## src/rtl/uart_tx_fifo.sv

```systemverilog
// UART transmitter with parametrised payload width, input FIFO, programmable prescaler, parity and 1/2 stop bits.
// Optional break generation is compiled in with `define UART_TX_BREAK_EN (adds the send_break port).
module uart_tx_fifo #(
  parameter int DATA_WIDTH  = 8,
  parameter int FIFO_DEPTH  = 4,
  parameter int PRESC_WIDTH = 16
) (
  input  logic                   CLK,
  input  logic                   RST,
  input  logic [DATA_WIDTH-1:0]  P_DATA,
  input  logic                   Data_Valid,
  input  logic                   PAR_EN,
  input  logic                   PAR_TYP,
  input  logic                   STOP2,
  input  logic [PRESC_WIDTH-1:0] PRESCALE,
`ifdef UART_TX_BREAK_EN
  input  logic                   send_break,
`endif
  output logic                   TX_OUT,
  output logic                   busy,
  output logic                   fifo_full,
  output logic                   fifo_empty,
  output logic                   ovf
);

  localparam int AW = $clog2(FIFO_DEPTH);
  localparam int BW = $clog2(DATA_WIDTH);
  localparam logic [BW-1:0] LAST_BIT = BW'(DATA_WIDTH - 1);
  localparam logic [AW:0]   DEPTH_C  = (AW+1)'(FIFO_DEPTH);

  typedef enum logic [2:0] {
    IDLE, START, DATA, PARITY, STOP
`ifdef UART_TX_BREAK_EN
    , BREAK
`endif
  } state_t;

  state_t                 state;
  logic [DATA_WIDTH-1:0]  mem [FIFO_DEPTH];
  logic [AW-1:0]          wptr, rptr;
  logic [AW:0]            count, count_nxt;
  logic [DATA_WIDTH-1:0]  head, data_r;
  logic [PRESC_WIDTH-1:0] presc_in_m1, presc_r, cnt;
  logic [BW-1:0]          bit_cnt;
  logic                   par_r, par_en_r, stop2_r, stop_left;
  logic                   wr, pop, stop_end, brk;

`ifdef UART_TX_BREAK_EN
  assign brk = send_break;
`else
  assign brk = 1'b0;
`endif

  assign head        = mem[rptr];
  assign presc_in_m1 = (PRESCALE == '0) ? '0 : PRESCALE - PRESC_WIDTH'(1);
  assign wr          = Data_Valid && !fifo_full;
  assign stop_end    = (state == STOP) && (cnt == '0) && !stop_left;
  // A pending break takes priority over starting the next queued word.
  assign pop         = !fifo_empty && !brk && ((state == IDLE) || stop_end);

  always_comb begin
    count_nxt = count;
    if (wr && !pop)      count_nxt = count + 1'b1;
    else if (!wr && pop) count_nxt = count - 1'b1;
  end

  always_ff @(posedge CLK) begin
    if (wr) mem[wptr] <= P_DATA;
  end

  // Flags are registered from the next-state count so they line up with the pointers.
  always_ff @(posedge CLK or posedge RST) begin
    if (RST) begin
      wptr       <= '0;
      rptr       <= '0;
      count      <= '0;
      fifo_full  <= 1'b0;
      fifo_empty <= 1'b1;
      ovf        <= 1'b0;
    end else begin
      if (wr)  wptr <= wptr + 1'b1;
      if (pop) rptr <= rptr + 1'b1;
      count      <= count_nxt;
      fifo_full  <= (count_nxt == DEPTH_C);
      fifo_empty <= (count_nxt == '0);
      ovf        <= Data_Valid && fifo_full;
    end
  end

  always_ff @(posedge CLK or posedge RST) begin
    if (RST) begin
      state     <= IDLE;
      TX_OUT    <= 1'b1;
      busy      <= 1'b0;
      cnt       <= '0;
      presc_r   <= '0;
      bit_cnt   <= '0;
      data_r    <= '0;
      par_r     <= 1'b0;
      par_en_r  <= 1'b0;
      stop2_r   <= 1'b0;
      stop_left <= 1'b0;
    end else if (pop) begin
      state    <= START;
      TX_OUT   <= 1'b0;
      busy     <= 1'b1;
      data_r   <= head;
      par_r    <= ^head ^ PAR_TYP;
      par_en_r <= PAR_EN;
      stop2_r  <= STOP2;
      presc_r  <= presc_in_m1;
      cnt      <= presc_in_m1;
    end else begin
      if (state != IDLE && cnt != '0) cnt <= cnt - 1'b1;
      case (state)
        IDLE: begin
`ifdef UART_TX_BREAK_EN
          if (brk) begin
            state  <= BREAK;
            TX_OUT <= 1'b0;
            busy   <= 1'b1;
          end
`endif
        end
        START: if (cnt == '0) begin
          state   <= DATA;
          TX_OUT  <= data_r[0];
          bit_cnt <= '0;
          cnt     <= presc_r;
        end
        DATA: if (cnt == '0) begin
          cnt <= presc_r;
          if (bit_cnt == LAST_BIT) begin
            if (par_en_r) begin
              state  <= PARITY;
              TX_OUT <= par_r;
            end else begin
              state     <= STOP;
              TX_OUT    <= 1'b1;
              stop_left <= stop2_r;
            end
          end else begin
            bit_cnt <= bit_cnt + 1'b1;
            data_r  <= data_r >> 1;
            TX_OUT  <= data_r[1];
          end
        end
        PARITY: if (cnt == '0) begin
          state     <= STOP;
          TX_OUT    <= 1'b1;
          stop_left <= stop2_r;
          cnt       <= presc_r;
        end
        STOP: if (cnt == '0) begin
          if (stop_left) begin
            stop_left <= 1'b0;
            cnt       <= presc_r;
`ifdef UART_TX_BREAK_EN
          end else if (brk) begin
            state  <= BREAK;
            TX_OUT <= 1'b0;
            busy   <= 1'b1;
`endif
          end else begin
            state  <= IDLE;
            TX_OUT <= 1'b1;
            busy   <= 1'b0;
          end
        end
`ifdef UART_TX_BREAK_EN
        // Release is followed by one stop-bit time at the current prescale.
        BREAK: if (!brk) begin
          state     <= STOP;
          TX_OUT    <= 1'b1;
          stop_left <= 1'b0;
          presc_r   <= presc_in_m1;
          cnt       <= presc_in_m1;
        end
`endif
        default: begin
          state  <= IDLE;
          TX_OUT <= 1'b1;
          busy   <= 1'b0;
        end
      endcase
    end
  end

endmodule

```

## config.mk

```make
export PLATFORM = asap7
export DESIGN_NAME = uart_tx_fifo
export DESIGN_NICKNAME = d
export VERILOG_FILES = /design/src/rtl/uart_tx_fifo.sv
export SDC_FILE = /design/constraint.sdc
export NUM_CORES = 1
export LEC_CHECK = 0
export BUFFER_PORTS_ARGS = -buffer_cell BUFx2_ASAP7_75t_R
export CAP_MARGIN = 5
export CORE_MARGIN = 0.75
export CORE_UTILIZATION = 35
export CORNER = TC
export CTS_BUF_LIST = BUFx16f_ASAP7_75t_R
export CTS_CLUSTER_DIAMETER = 25
export CTS_CLUSTER_SIZE = 14
export DETAILED_ROUTE_END_ITERATION = 6
export HOLD_SLACK_MARGIN = 10.0
export REMOVE_ABC_BUFFERS = 1
export SLEW_MARGIN = 10
export SYNTH_ARGS = -nofsm -noshare
export SYNTH_HDL_FRONTEND = slang
export SYNTH_SLANG_ARGS = --single-unit
```

## constraint.sdc

```tcl
# times in ps, capacitances in fF
create_clock -name CLK -period 480 [get_ports CLK]
set_input_delay 72 -clock CLK [delete_from_list [all_inputs] [get_ports CLK]]
set_output_delay 72 -clock CLK [all_outputs]
set_load 0.5 [all_outputs]
```

==> out/qor.csv, run 1 <==
stage;metric;value;unit
setup_path;worst-path-max-fanout;14;
synthesis;ys_top_cells_by_count;AO21x1_ASAP7_75t_R (64), DFFASRHQNx1_ASAP7_75t_R (62), NOR2x1_ASAP7_75t_R (49);
drt;drt_wl_total;1387;um
outcome;status;complete, no violations;
synthesis;dominant_combinational_cell_family_by_area_after_synthesis;compound AO/OA/AOI/OAI gates;
grt;grt.overflow.total;0;
power_and_ir_drop;power_density;17200;mW/mm2
timing;post-route-worst-setup-slack;89.79;ps
timing;setup_tns;0;ps
timing;final_period_minus_worst_setup_slack;390.2;ps
die;dieArea;271.3;um2
synthesis;yosys.area.top_type;DFFASRHQNx1_ASAP7_75t_R;
setup_path;rr_endpoint;cnt[12]$_DFF_PP0_;
setup_path;startpoint_type_of_the_worst_setup_path;register;
cts;tritoncts_clock_tree;built;
drt;detail_route.drc_violations;0;
final_layout;post-route-util;40.01;%
cts;cts_repair_resize_count;0;
timing;finClkSkew;4.546;ps
synthesis;synth-compound-area-share;28.03;%
setup_path;path_cells;AND4x1 -> AND4x1 -> OAI21x1 -> BUFx3 -> OA211x2 -> NOR2x2;
cts;cts_sinks;94;
timing;min_period_over_period;81.29;%
synthesis;synth-warning-count;1;
cts;holdBufCountCts;0;
setup_path;endpoint_class_of_the_critical_path;register;
die;fp.coreArea;222.1;um2
synthesis;synth.yosys.seq_area_share;41.86;%
grt;grt_pass1_wl;2314;um
power_and_ir_drop;total_leakage_power;60.78;nW
drt;detail-route-antenna-nets;0;
cts;htreeDepth;3;
setup_path;crit_start;cnt[10]$_DFF_PP0_;
grt;first_global_vias;4942;
job;max-cap-violations;0;
cts;post_cts.repair.setup_buffers;0;
die;die_y;16.47;um
synthesis;async_set_or_reset_flop_fraction_in_the_synthesized_netlist;65.96;%
setup_path;worst_setup_path_endpoint;cnt[12]$_DFF_PP0_;
setup_path;regToRegStartpoint;cnt[10]$_DFF_PP0_;
setup_path;timing.reg2reg.worst_path_depth;6;
timing;final-hold-violation-count;0;
synthesis;synthesis.instances;544;
grt;global_route.usage.total;6.580;%
synthesis;yosys.area_share.simple;19.39;%
final_layout;area.growth.synth_to_final;13.31;%
synthesis;synth_adder_area_share;0;%
drt;avgRoutedWirePerCell;1.862;um
grt;grt_max_degree;42;
place;portBuffers;34;
cts;cts_made_buffers;9;
worst_hold_path;holdCritPathClass;input pin to register;
timing;timing.final.setup_violations;0;
die;placement_rows;55;
drt;route.vias.total;5103;
timing;slew_headroom;39.73;%
final_layout;fin_nets;660;
timing;fmax;2563;MHz
setup_path;worst_path_largest_cell_delay;75;ps
cts;worst_setup_hold_path_clk_slew;13;ps
synthesis;syn_area;78.44;um2
setup_path;data_arrival_time_of_the_critical_path;420;ps
die;die_width;16.47;um
synthesis;synth_top_area_share;29.96;%
cts;max-clock-path-buffers;2;
setup_path;worst-r2r-setup-slack;90;ps
setup_path;worst_ep_required_time;509;ps
drt;vias_per_cell;6.850;
cts;worst_skew_pair.late_latency;50;ps
synthesis;synth_most_common_cell;AO21x1_ASAP7_75t_R;
die;initial_core_util;35.31;%
setup_path;critical_path_class;register to register;
final_layout;diodes;0;
place;dp_hpwl;1008;um
synthesis;number_of_library_cell_types_mapped_by_synthesis;31;
place;dpl_worst_slack;91.95;ps
synthesis;synthXorXnorAreaFrac;5.725;%
final_layout;post_route_cells_drive_above_1_share;29.92;%
synthesis;yosys-top-cells-area;DFFASRHQNx1_ASAP7_75t_R (30%), DFFHQNx1_ASAP7_75t_R (12%), AO21x1_ASAP7_75t_R (7.1%), NOR2x1_ASAP7_75t_R (5.5%), AO211x2_ASAP7_75t_R (4.8%);
drt;dr.first_iter.drc_count;186;
synthesis;synth_ff_type;DFFASRHQNx1_ASAP7_75t_R;
setup_path;timing.critical_path.mode_cell;AND4x1_ASAP7_75t_R;
synthesis;synth_area_per_cell;0.1442;um2
place;place.gp.congestion;0.5329;
cts;clock-root-buffer;BUFx16f_ASAP7_75t_R;
drt;detailedRoute.firstPassIterationCount;4;
timing;grt_setup_unrepaired;no;
synthesis;postSynthRegisterBits;94;
power_and_ir_drop;max-vdd-ir-drop;0.004469;V
die;number_of_top_level_design_ports;35;
setup_path;critical_path.slowest_cell;AND4x1_ASAP7_75t_R;
timing;maxSlewViolCount;0;
timing;measured_slew_at_the_worst_slew_check_pin;192.9;ps
## through the flow
step                      hold WS [ps]  cells  power [mW]  cell area [um2]
after floorplan                  54.55    577       1.198            79.02
after global placement           56.57    729       1.295            85.48
after detailed placement         57.08    729       1.306            85.48
after CTS                        44.20    745       1.535            88.88
after global routing             43.94    745       1.591            88.88
final                            45.08    745       1.529            88.88
## power by group
group,switching [mW],total [mW],internal [mW]
logic,0.382,0.780,0.398
registers,0.0991,0.519,0.420
clock network,0.0955,0.230,0.134
## cell type report
class                   count  area (um2)
fillers                  1100       133.2
multi-input cells         380       41.68
flip-flops and latches     94       32.83
repair buffers             42       3.237
well taps                 110       3.208
clock buffers               9       2.887
tie cells                  62       2.712
inverters                  41       1.808
clock inverters             7      0.5103
## routing by layer
metal	GRT usage, %	wire (um)	up-vias
M1	-	-	1990
M2	15.34	595	2891
M3	13.38	692	181
M4	1.521	64	41
M5	1.809	34	0
M6	0	0	0
M7	0	0	-
## worst min path at each step
stage	start	to	slack (ps)	cells past startpoint
2_1_floorplan	presc_r[1]$_DFFE_PP0P_	presc_r[1]$_DFFE_PP0P_	55	1
3_3_place_gp	presc_r[1]$_DFFE_PP0P_	presc_r[1]$_DFFE_PP0P_	57	1
3_5_place_dp	presc_r[1]$_DFFE_PP0P_	presc_r[1]$_DFFE_PP0P_	57	1
4_1_cts	Data_Valid	ovf$_DFF_PP0_	44	2
5_1_grt	Data_Valid	ovf$_DFF_PP0_	44	2
6_report	Data_Valid	ovf$_DFF_PP0_	45	2
## layout by cell type, fill, tap and decap left out, types with 16 or more instances in the layout
cell type                count
AO21x1_ASAP7_75t_R          64
DFFASRHQNx1_ASAP7_75t_R     62
TIEHIx1_ASAP7_75t_R         62
NOR2x1_ASAP7_75t_R          49
INVx1_ASAP7_75t_R           42
BUFx2_ASAP7_75t_R           34
DFFHQNx1_ASAP7_75t_R        32
OA211x2_ASAP7_75t_R         28
AND3x1_ASAP7_75t_R          26
OA21x2_ASAP7_75t_R          26
NAND2x1_ASAP7_75t_R         24
AND2x2_ASAP7_75t_R          23
AOI21x1_ASAP7_75t_R         22
OR3x1_ASAP7_75t_R           20
OAI21x1_ASAP7_75t_R         17
AO211x2_ASAP7_75t_R         16
## worst max-delay path, delay by kind of cell, from the launching register on
family / cells / cell delay (ps)
flops: 1 / 69
compound gates: 2 / 108
buf+inv: 1 / 51
simple gates: 3 / 138
## cell families (layout without fill, tap and decap cells)
logic type / Yosys count / count (layout)
AOI/OAI and AO/OA: 186 / 186
other: 1 / 62
xor gates and xnor gates: 28 / 28
DFF: 94 / 94
and+or+nand+nor: 166 / 166
buffers and inverters: 69 / 99
## flip-flops by register name, summed over array words and instances, names as in the netlist
signal,cells
rptr,2
mem,32
TX_OUT,1
wptr,2
presc_r,16
stop2_r,1
count,3
fifo_full,1
state,3
cnt,16
stop_left,1
ovf,1
data_r,8
par_en_r,1
par_r,1
busy,1
bit_cnt,3
fifo_empty,1
Note: power is estimated with default switching activity, not from simulation.
==> run 2, diff against run 1 <==
==> constraint.sdc (replaced) <==
# times in ps, capacitances in fF
create_clock -name CLK -period 315 [get_ports CLK]
set_input_delay 47.25 -clock CLK [delete_from_list [all_inputs] [get_ports CLK]]
set_output_delay 47.25 -clock CLK [all_outputs]
set_load 0.5 [all_outputs]
==> run 2 against run 1 <==
  * Critical path depth is 2 higher
  * Largest power group unchanged
  * Utilization is 2.4 points higher
  * First-iteration DRC count is 30% lower
  * Setup slack worse by 80 ps
  * Cell count is 7.2% higher
  * Sequential power is 50% higher
  * Critical path type unchanged
  * Sequential share of layout area is 2.1 points lower
  * Register-to-register slack worse by 80 ps
  * Worst hold slack worse by 25 ps
  * Combinational power is 69% higher
  * Global-route usage is 0.24 points higher
  * Maximum frequency is 28% higher
==> out/qor.csv, run 2 (same netlist as run 1, synthesis figures left out) <==
stage;metric;value;unit;change
drt;dr.first_iter.drc_count;131;;-30%
timing;final_period_minus_worst_setup_slack;305.7;ps;-84.53 ps
setup_path;data_arrival_time_of_the_critical_path;334;ps;-85 ps
place;portBuffers;34;;unchanged
drt;drt_wl_total;1435;um;+3.5%
cts;cts_sinks;94;;unchanged
die;die_y;16.47;um;unchanged
cts;cts_made_buffers;9;;unchanged
drt;route.vias.total;5286;;+3.6%
setup_path;startpoint_type_of_the_worst_setup_path;register;;
cts;max-clock-path-buffers;2;;unchanged
grt;grt_max_degree;27;;-36%
power_and_ir_drop;power_density;26050;mW/mm2;+51%
cts;worst_skew_pair.late_latency;50;ps;about the same
timing;whs;20.17;ps;-24.91 ps
cts;clock-root-buffer;BUFx16f_ASAP7_75t_R;;
grt;grt.overflow.total;0;;unchanged
drt;vias_per_cell;6.616;;-3.4%
timing;timing.final.setup_violations;0;;unchanged
grt;grt_pass1_wl;2384;um;+3.0%
die;number_of_top_level_design_ports;35;;unchanged
outcome;status;complete, no violations;;
die;initial_core_util;35.31;%;unchanged
final_layout;most_flops_register;mem;;
timing;measured_slew_at_the_worst_slew_check_pin;125.2;ps;-67.65 ps
die;die_width;16.47;um;unchanged
cts;worst_setup_hold_path_clk_slew;12;ps;about the same
timing;final-hold-violation-count;0;;unchanged
timing;post-route-worst-setup-slack;9.320;ps;-80.47 ps
setup_path;critical_path_class;register to register;;
drt;detail-route-antenna-nets;0;;unchanged
setup_path;worst_ep_required_time;344;ps;-166 ps
final_layout;area.growth.synth_to_final;20.22;%;
power_and_ir_drop;max-vdd-ir-drop;0.006421;V;+44%
timing;slew_headroom;60.87;%;+21 points
die;fp.coreArea;222.1;um2;unchanged
timing;setup_tns;0;ps;unchanged
final_layout;largest_register_ffs;32;;unchanged
setup_path;worst-path-max-fanout;11;;-3
place;post-place-cells;778;;+6.7%
final_layout;final_cell_count_no_fill;799;;+7.2%
drt;detailedRoute.firstPassIterationCount;4;;unchanged
timing;min_period_over_period;97.04;%;+16 points
timing;maxSlewViolCount;0;;unchanged
final_layout;diodes;0;;unchanged
cts;htreeDepth;3;;unchanged
place;dpl_worst_slack;-9.148;ps;-101.1 ps
power_and_ir_drop;total_power;2.457;mW;+61%
drt;avgRoutedWirePerCell;1.796;um;-3.5%
place;place.gp.congestion;0.5364;;+0.66%
final_layout;post_route_cells_drive_above_1_share;36.28;%;+6.4 points
place;placement.cell_area;90.00;um2;+5.3%
job;max-cap-violations;0;;unchanged
final_layout;layout.filler_cells;1075;;-2.3%
cts;tritoncts_clock_tree;built;;
final_layout;fin_nets;714;;+8.2%
setup_path;endpoint_class_of_the_critical_path;register;;
die;dieArea;271.3;um2;unchanged
final_layout;layout_commonest_cell;AO21x1_ASAP7_75t_R;;
grt;global_route.usage.total;6.818;%;+0.24 points
drt;detail_route.drc_violations;0;;unchanged
place;dp_hpwl;1055;um;+4.7%
final_layout;mostFrequentLayoutCells;AO21x1_ASAP7_75t_R (64), DFFASRHQNx1_ASAP7_75t_R (62), TIEHIx1_ASAP7_75t_R (62);;
timing;grt_setup_unrepaired;no;;
final_layout;fin_area;94.30;um2;+6.1%
die;placement_rows;55;;unchanged
worst_hold_path;holdCritPathClass;input pin to register;;
final_layout;top_regs;mem x32, cnt x16, presc_r x16;;
timing;finClkSkew;4.461;ps;-0.08532 ps
power_and_ir_drop;total_leakage_power;69.20;nW;+14%
final_layout;post-route-util;42.45;%;+2.4 points
timing;fmax;3271;MHz;+28%
grt;first_global_vias;5117;;+3.5%
cts;holdBufCountCts;0;;unchanged
==> run 2: changes by cell type in the layout (fill, tap and decap cells not counted), moves of 2 or more <==
cell	before	now
AND4x1_ASAP7_75t_R	6	4
BUFx3_ASAP7_75t_R	7	55
INVx3_ASAP7_75t_R	0	2
INVx1_ASAP7_75t_R	42	39
AND4x2_ASAP7_75t_R	0	2
BUFx6f_ASAP7_75t_R	1	5
==> run 2: worst paths after layout <==
check / cells past startpoint / from / slack [ps] / endpoint
hold reg to reg: 1 / presc_r[1]$_DFFE_PP0P_ / 56 / presc_r[1]$_DFFE_PP0P_
min in group asynchronous: 2 / RST / 27 / presc_r[14]$_DFFE_PP0P_
max in group asynchronous: 3 / RST / 201 / cnt[11]$_DFF_PP0_
setup / recovery: 8 / rptr[0]$_DFFE_PP0P_ / 9 / par_r$_DFFE_PP0P_
setup reg to reg: 8 / rptr[0]$_DFFE_PP0P_ / 9 / par_r$_DFFE_PP0P_
hold / removal: 2 / Data_Valid / 20 / ovf$_DFF_PP0_
==> run 2: worst max-delay path, stage by stage (launching register included) <==
cell                     delay (ps)
DFFASRHQNx1_ASAP7_75t_R          74
BUFx6f_ASAP7_75t_R               31
AND2x2_ASAP7_75t_R               25
AO211x2_ASAP7_75t_R              27
OA211x2_ASAP7_75t_R              39
AO211x2_ASAP7_75t_R              27
AND3x2_ASAP7_75t_R               22
OA21x2_ASAP7_75t_R               25
AOI211x1_ASAP7_75t_R             14
==> run 2: where the power goes <==
group | switching (mW) | internal (mW) | leakage [nW]
sequential | 0.139 | 0.640 | 18.4
combinational | 0.621 | 0.699 | 45.5
clock | 0.151 | 0.207 | 5.28
total | 0.911 | 1.55 | 69.2
==> run 2: cell type report <==
type | count | area [um2] | area share [%]
multi-input combinational | 381 | 41.90 | 44.43
sequential | 94 | 32.83 | 34.82
timing repair buffer | 95 | 8.136 | 8.627
tap | 110 | 3.208 | 3.401
clock buffer | 9 | 2.887 | 3.061
tie | 62 | 2.712 | 2.876
inverter | 41 | 1.823 | 1.933
clock inverter | 7 | 0.8019 | 0.8503
==> run 2: what timing repair did <==
action,in CTS,in global routing
setup buffers,2,0
endpoints found under the setup margin,1,22
gates cloned,1,2
resized for setup,0,8
pin swaps,1,1
==> run 2: layer usage <==
layer  track usage [%]  up-vias  part of all wire, %  wire length, um
M5               2.085        0                  2.6               37
M6                   0        0                    0                0
M4               1.462       41                  4.6               66
M3               14.10      185                   51              735
M1                   -     2100                    -                -
M2               15.54     2960                   41              595
M7                   0        -                    0                0
==> run 3, diff against run 2 <==
--- a/config.mk
+++ b/config.mk
@@ -7,10 +7,10 @@
 export LEC_CHECK = 0
 export BUFFER_PORTS_ARGS = -buffer_cell BUFx2_ASAP7_75t_R
 export CAP_MARGIN = 5
+export CORE_ASPECT_RATIO = 0.6
 export CORE_MARGIN = 0.75
 export CORE_UTILIZATION = 35
 export CORNER = TC
-export CTS_BUF_LIST = BUFx16f_ASAP7_75t_R
 export CTS_CLUSTER_DIAMETER = 25
 export CTS_CLUSTER_SIZE = 14
 export DETAILED_ROUTE_END_ITERATION = 6
==> run 3 against run 2 <==
  * Clock power fell by 43%
  * Power shrank 3.7%
  * Utilization increased by 0.58 points
  * Global-route usage increased by 0.24 points
  * Combinational power is 5% higher
==> out/qor.csv, run 3 (same netlist as run 1, synthesis figures left out) <==
stage;metric;value;unit;change
worst_hold_path;holdCritStartpoint;PAR_EN;;
worst_hold_path;instance_count_along_the_most_critical_hold_path;3;;+1
drt;vias_per_cell;7.005;;+5.9%
final_layout;fin_nets;736;;+3.1%
setup_path;worst_path_largest_cell_delay;69;ps;-5 ps
cts;tritoncts_clock_tree;built;;
grt;global_route.usage.total;7.062;%;+0.24 points
final_layout;most_flops_register;mem;;
cts;cts_made_buffers;9;;unchanged
grt;grt_max_degree;30;;+11%
drt;dr.first_iter.drc_count;82;;-37%
final_layout;layout.filler_cells;1094;;+1.8%
cts;max-clock-path-buffers;2;;unchanged
timing;finClkSkew;6.084;ps;+1.624 ps
final_layout;diodes;0;;unchanged
final_layout;post_route_cells_drive_above_1_share;38.54;%;+2.3 points
setup_path;worst-path-max-fanout;5;;-6
final_layout;area.growth.synth_to_final;19.94;%;
place;portBuffers;34;;unchanged
cts;worst_skew_pair.late_latency;69;ps;+19 ps
power_and_ir_drop;share_seq_of_total_power;32.7;%;+1.0 points
timing;measured_slew_at_the_worst_slew_check_pin;143.3;ps;+18.10 ps
setup_path;worst-r2r-setup-slack;4;ps;-5 ps
drt;avgRoutedWirePerCell;1.893;um;+5.4%
setup_path;worst_path_dominant_cell_family;simple AND/OR/NAND/NOR gates;;
die;die_width;20.83;um;+26%
timing;final_period_minus_worst_setup_slack;311.0;ps;+5.340 ps
cts;worst_setup_hold_path_clk_slew;30;ps;+18 ps
die;number_of_top_level_design_ports;35;;unchanged
setup_path;data_arrival_time_of_the_critical_path;360;ps;+26 ps
die;fp.coreArea;218.6;um2;-1.6%
power_and_ir_drop;max-vdd-ir-drop;0.008350;V;+30%
power_and_ir_drop;clock_power_share;8.6;%;-6.0 points
final_layout;post-route-util;43.04;%;+0.58 points
power_and_ir_drop;total_leakage_power;69.65;nW;+0.65%
place;place.gp.congestion;0.5930;;+11%
timing;timing.final.setup_violations;0;;unchanged
power_and_ir_drop;power.switching_fraction;38.36;%;+1.3 points
setup_path;path_cells;AND4x1 -> AND4x2 -> OAI21x1 -> BUFx6f -> XNOR2x2 -> OA21x2 -> NOR2x1 -> AO21x1;;
worst_hold_path;whs_endpoint;par_en_r$_DFFE_PP0P_;;
grt;grt_pass1_wl;2470;um;+3.6%
final_layout;top_regs;mem x32, cnt x16, presc_r x16;;
power_and_ir_drop;intPower;1.458;mW;-5.6%
drt;route.vias.total;5569;;+5.4%
setup_path;timing.reg2reg.worst_path_depth;8;;unchanged
setup_path;worst-path-buf-inv;1;;unchanged
power_and_ir_drop;combPwrFrac;58.7;%;+5.0 points
setup_path;rr_endpoint;fifo_empty$_DFF_PP1_;;
cts;clock-root-buffer;BUFx4_ASAP7_75t_R;;
setup_path;startpoint_type_of_the_worst_setup_path;register;;
timing;whs;15.43;ps;-4.740 ps
drt;drt_wl_total;1505;um;+4.9%
timing;min_period_over_period;98.74;%;+1.7 points
timing;maxSlewViolCount;0;;unchanged
place;dp_hpwl;1154;um;+9.3%
setup_path;critical_path_class;register to register;;
power_and_ir_drop;power_density;25150;mW/mm2;-3.5%
die;die_y;13.10;um;-20%
grt;grt.overflow.total;0;;unchanged
cts;htreeDepth;3;;unchanged
die;initial_core_util;35.88;%;+0.57 points
timing;final-hold-violation-count;0;;unchanged
drt;detail-route-antenna-nets;0;;unchanged
die;dieArea;272.7;um2;+0.54%
timing;slew_headroom;55.21;%;-5.7 points
drt;detail_route.drc_violations;0;;unchanged
timing;setup_tns;0;ps;unchanged
power_and_ir_drop;total_switching_power;0.9076;mW;-0.41%
job;max-cap-violations;0;;unchanged
timing;fmax;3215;MHz;-1.7%
grt;first_global_vias;5204;;+1.7%
setup_path;endpoint_class_of_the_critical_path;register;;
setup_path;critical_path.slowest_cell;DFFASRHQNx1_ASAP7_75t_R;;
final_layout;layout_commonest_cell;AO21x1_ASAP7_75t_R;;
drt;detailedRoute.firstPassIterationCount;3;;-1
final_layout;largest_register_ffs;32;;unchanged
final_layout;mostFrequentLayoutCells;AO21x1_ASAP7_75t_R (64), DFFASRHQNx1_ASAP7_75t_R (62), TIEHIx1_ASAP7_75t_R (62);;
setup_path;regToRegStartpoint;cnt[10]$_DFF_PP0_;;
setup_path;worst_ep_required_time;364;ps;+20 ps
power_and_ir_drop;total_power;2.366;mW;-3.7%
cts;cts_sinks;94;;unchanged
outcome;status;complete, no violations;;
timing;grt_setup_unrepaired;yes;;
worst_hold_path;holdCritPathClass;input pin to register;;
die;placement_rows;42;;-24%
==> run 3: cell count changes in the layout (fill, tap and decap cells not counted), moves of 4 or more <==
cell and change:
BUFx3_ASAP7_75t_R +4, BUFx2_ASAP7_75t_R +11, BUFx16f_ASAP7_75t_R -9, BUFx4_ASAP7_75t_R +9
BUFx6f_ASAP7_75t_R +6
==> run 3: cell type report <==
type / instances / area (um2) / share of cell area (%)
clock buffer: 10 / 1.094 / 1.162
clock inverter: 6 / 0.7582 / 0.8058
inverter: 41 / 1.823 / 1.937
multi-input combinational: 380 / 41.87 / 44.51
sequential: 94 / 32.83 / 34.90
tap: 84 / 2.449 / 2.603
tie: 62 / 2.712 / 2.882
timing repair buffer: 118 / 10.54 / 11.20
==> run 3: worst max path at each step <==
stage                                    start                      end  slack [ps]  depth (start not counted)
after floorplan              cnt[10]$_DFF_PP0_     fifo_empty$_DFF_PP1_        -124                          7
after global placement             PRESCALE[4]        cnt[13]$_DFF_PP0_         -10                          8
after detailed placement           PRESCALE[4]  presc_r[13]$_DFFE_PP0P_         -19                          8
after CTS                 state[1]$_DFFE_PP0P_    stop_left$_DFFE_PP0P_           1                          7
after global routing       rptr[0]$_DFFE_PP0P_        par_r$_DFFE_PP0P_          -2                          8
final                        cnt[10]$_DFF_PP0_     fifo_empty$_DFF_PP1_           4                          8
==> run 3: worst min-delay path: cells and delay by family <==
kind / cells / cell delay (ps)
compound gates: 1 / 16
buf+inv: 1 / 15
simple gates: 1 / 22
==> run 3: power by group through the flow <==
stage          Combinational [mW]  Sequential, mW  Clock, mW
4_1_cts                      1.36           0.772      0.208
5_1_grt                      1.46           0.785      0.218
2_1_floorplan                1.03           0.796          0
3_5_place_dp                 1.34           0.786          0
3_3_place_gp                 1.33           0.785          0
6_report                     1.39           0.773      0.204
==> run 3: timing repair <==
action / 4_1_cts / 5_1_grt
hold buffers: 11 / 0
resized for setup: 2 / 10
pin swaps: 3 / 7
setup buffers: 3 / 3
cloned: 0 / 1
endpoints found under the hold margin: 54 / 0
endpoints found under the setup margin: 24 / 8
==> run 3: metrics by stage <==
step / cells / cell area, um2 / setup slack (ps)
floorplan: 577 / 79.02 / -123.7
global placement: 761 / 90.38 / -10.01
detailed placement: 761 / 90.38 / -18.58
CTS: 791 / 93.33 / 1.421
global route: 795 / 94.08 / -1.663
finish: 795 / 94.08 / 3.980
==> run 3: per-layer routing <==
metal	routed length, um	part of all wire, %	up-vias	GRT usage [%]
M7	0	0	-	0
M6	0	0	0	0
M5	29	1.9	0	1.541
M4	110	7.3	40	1.598
M3	659	44	261	12.68
M2	705	47	3126	18.70
M1	-	-	2142	-
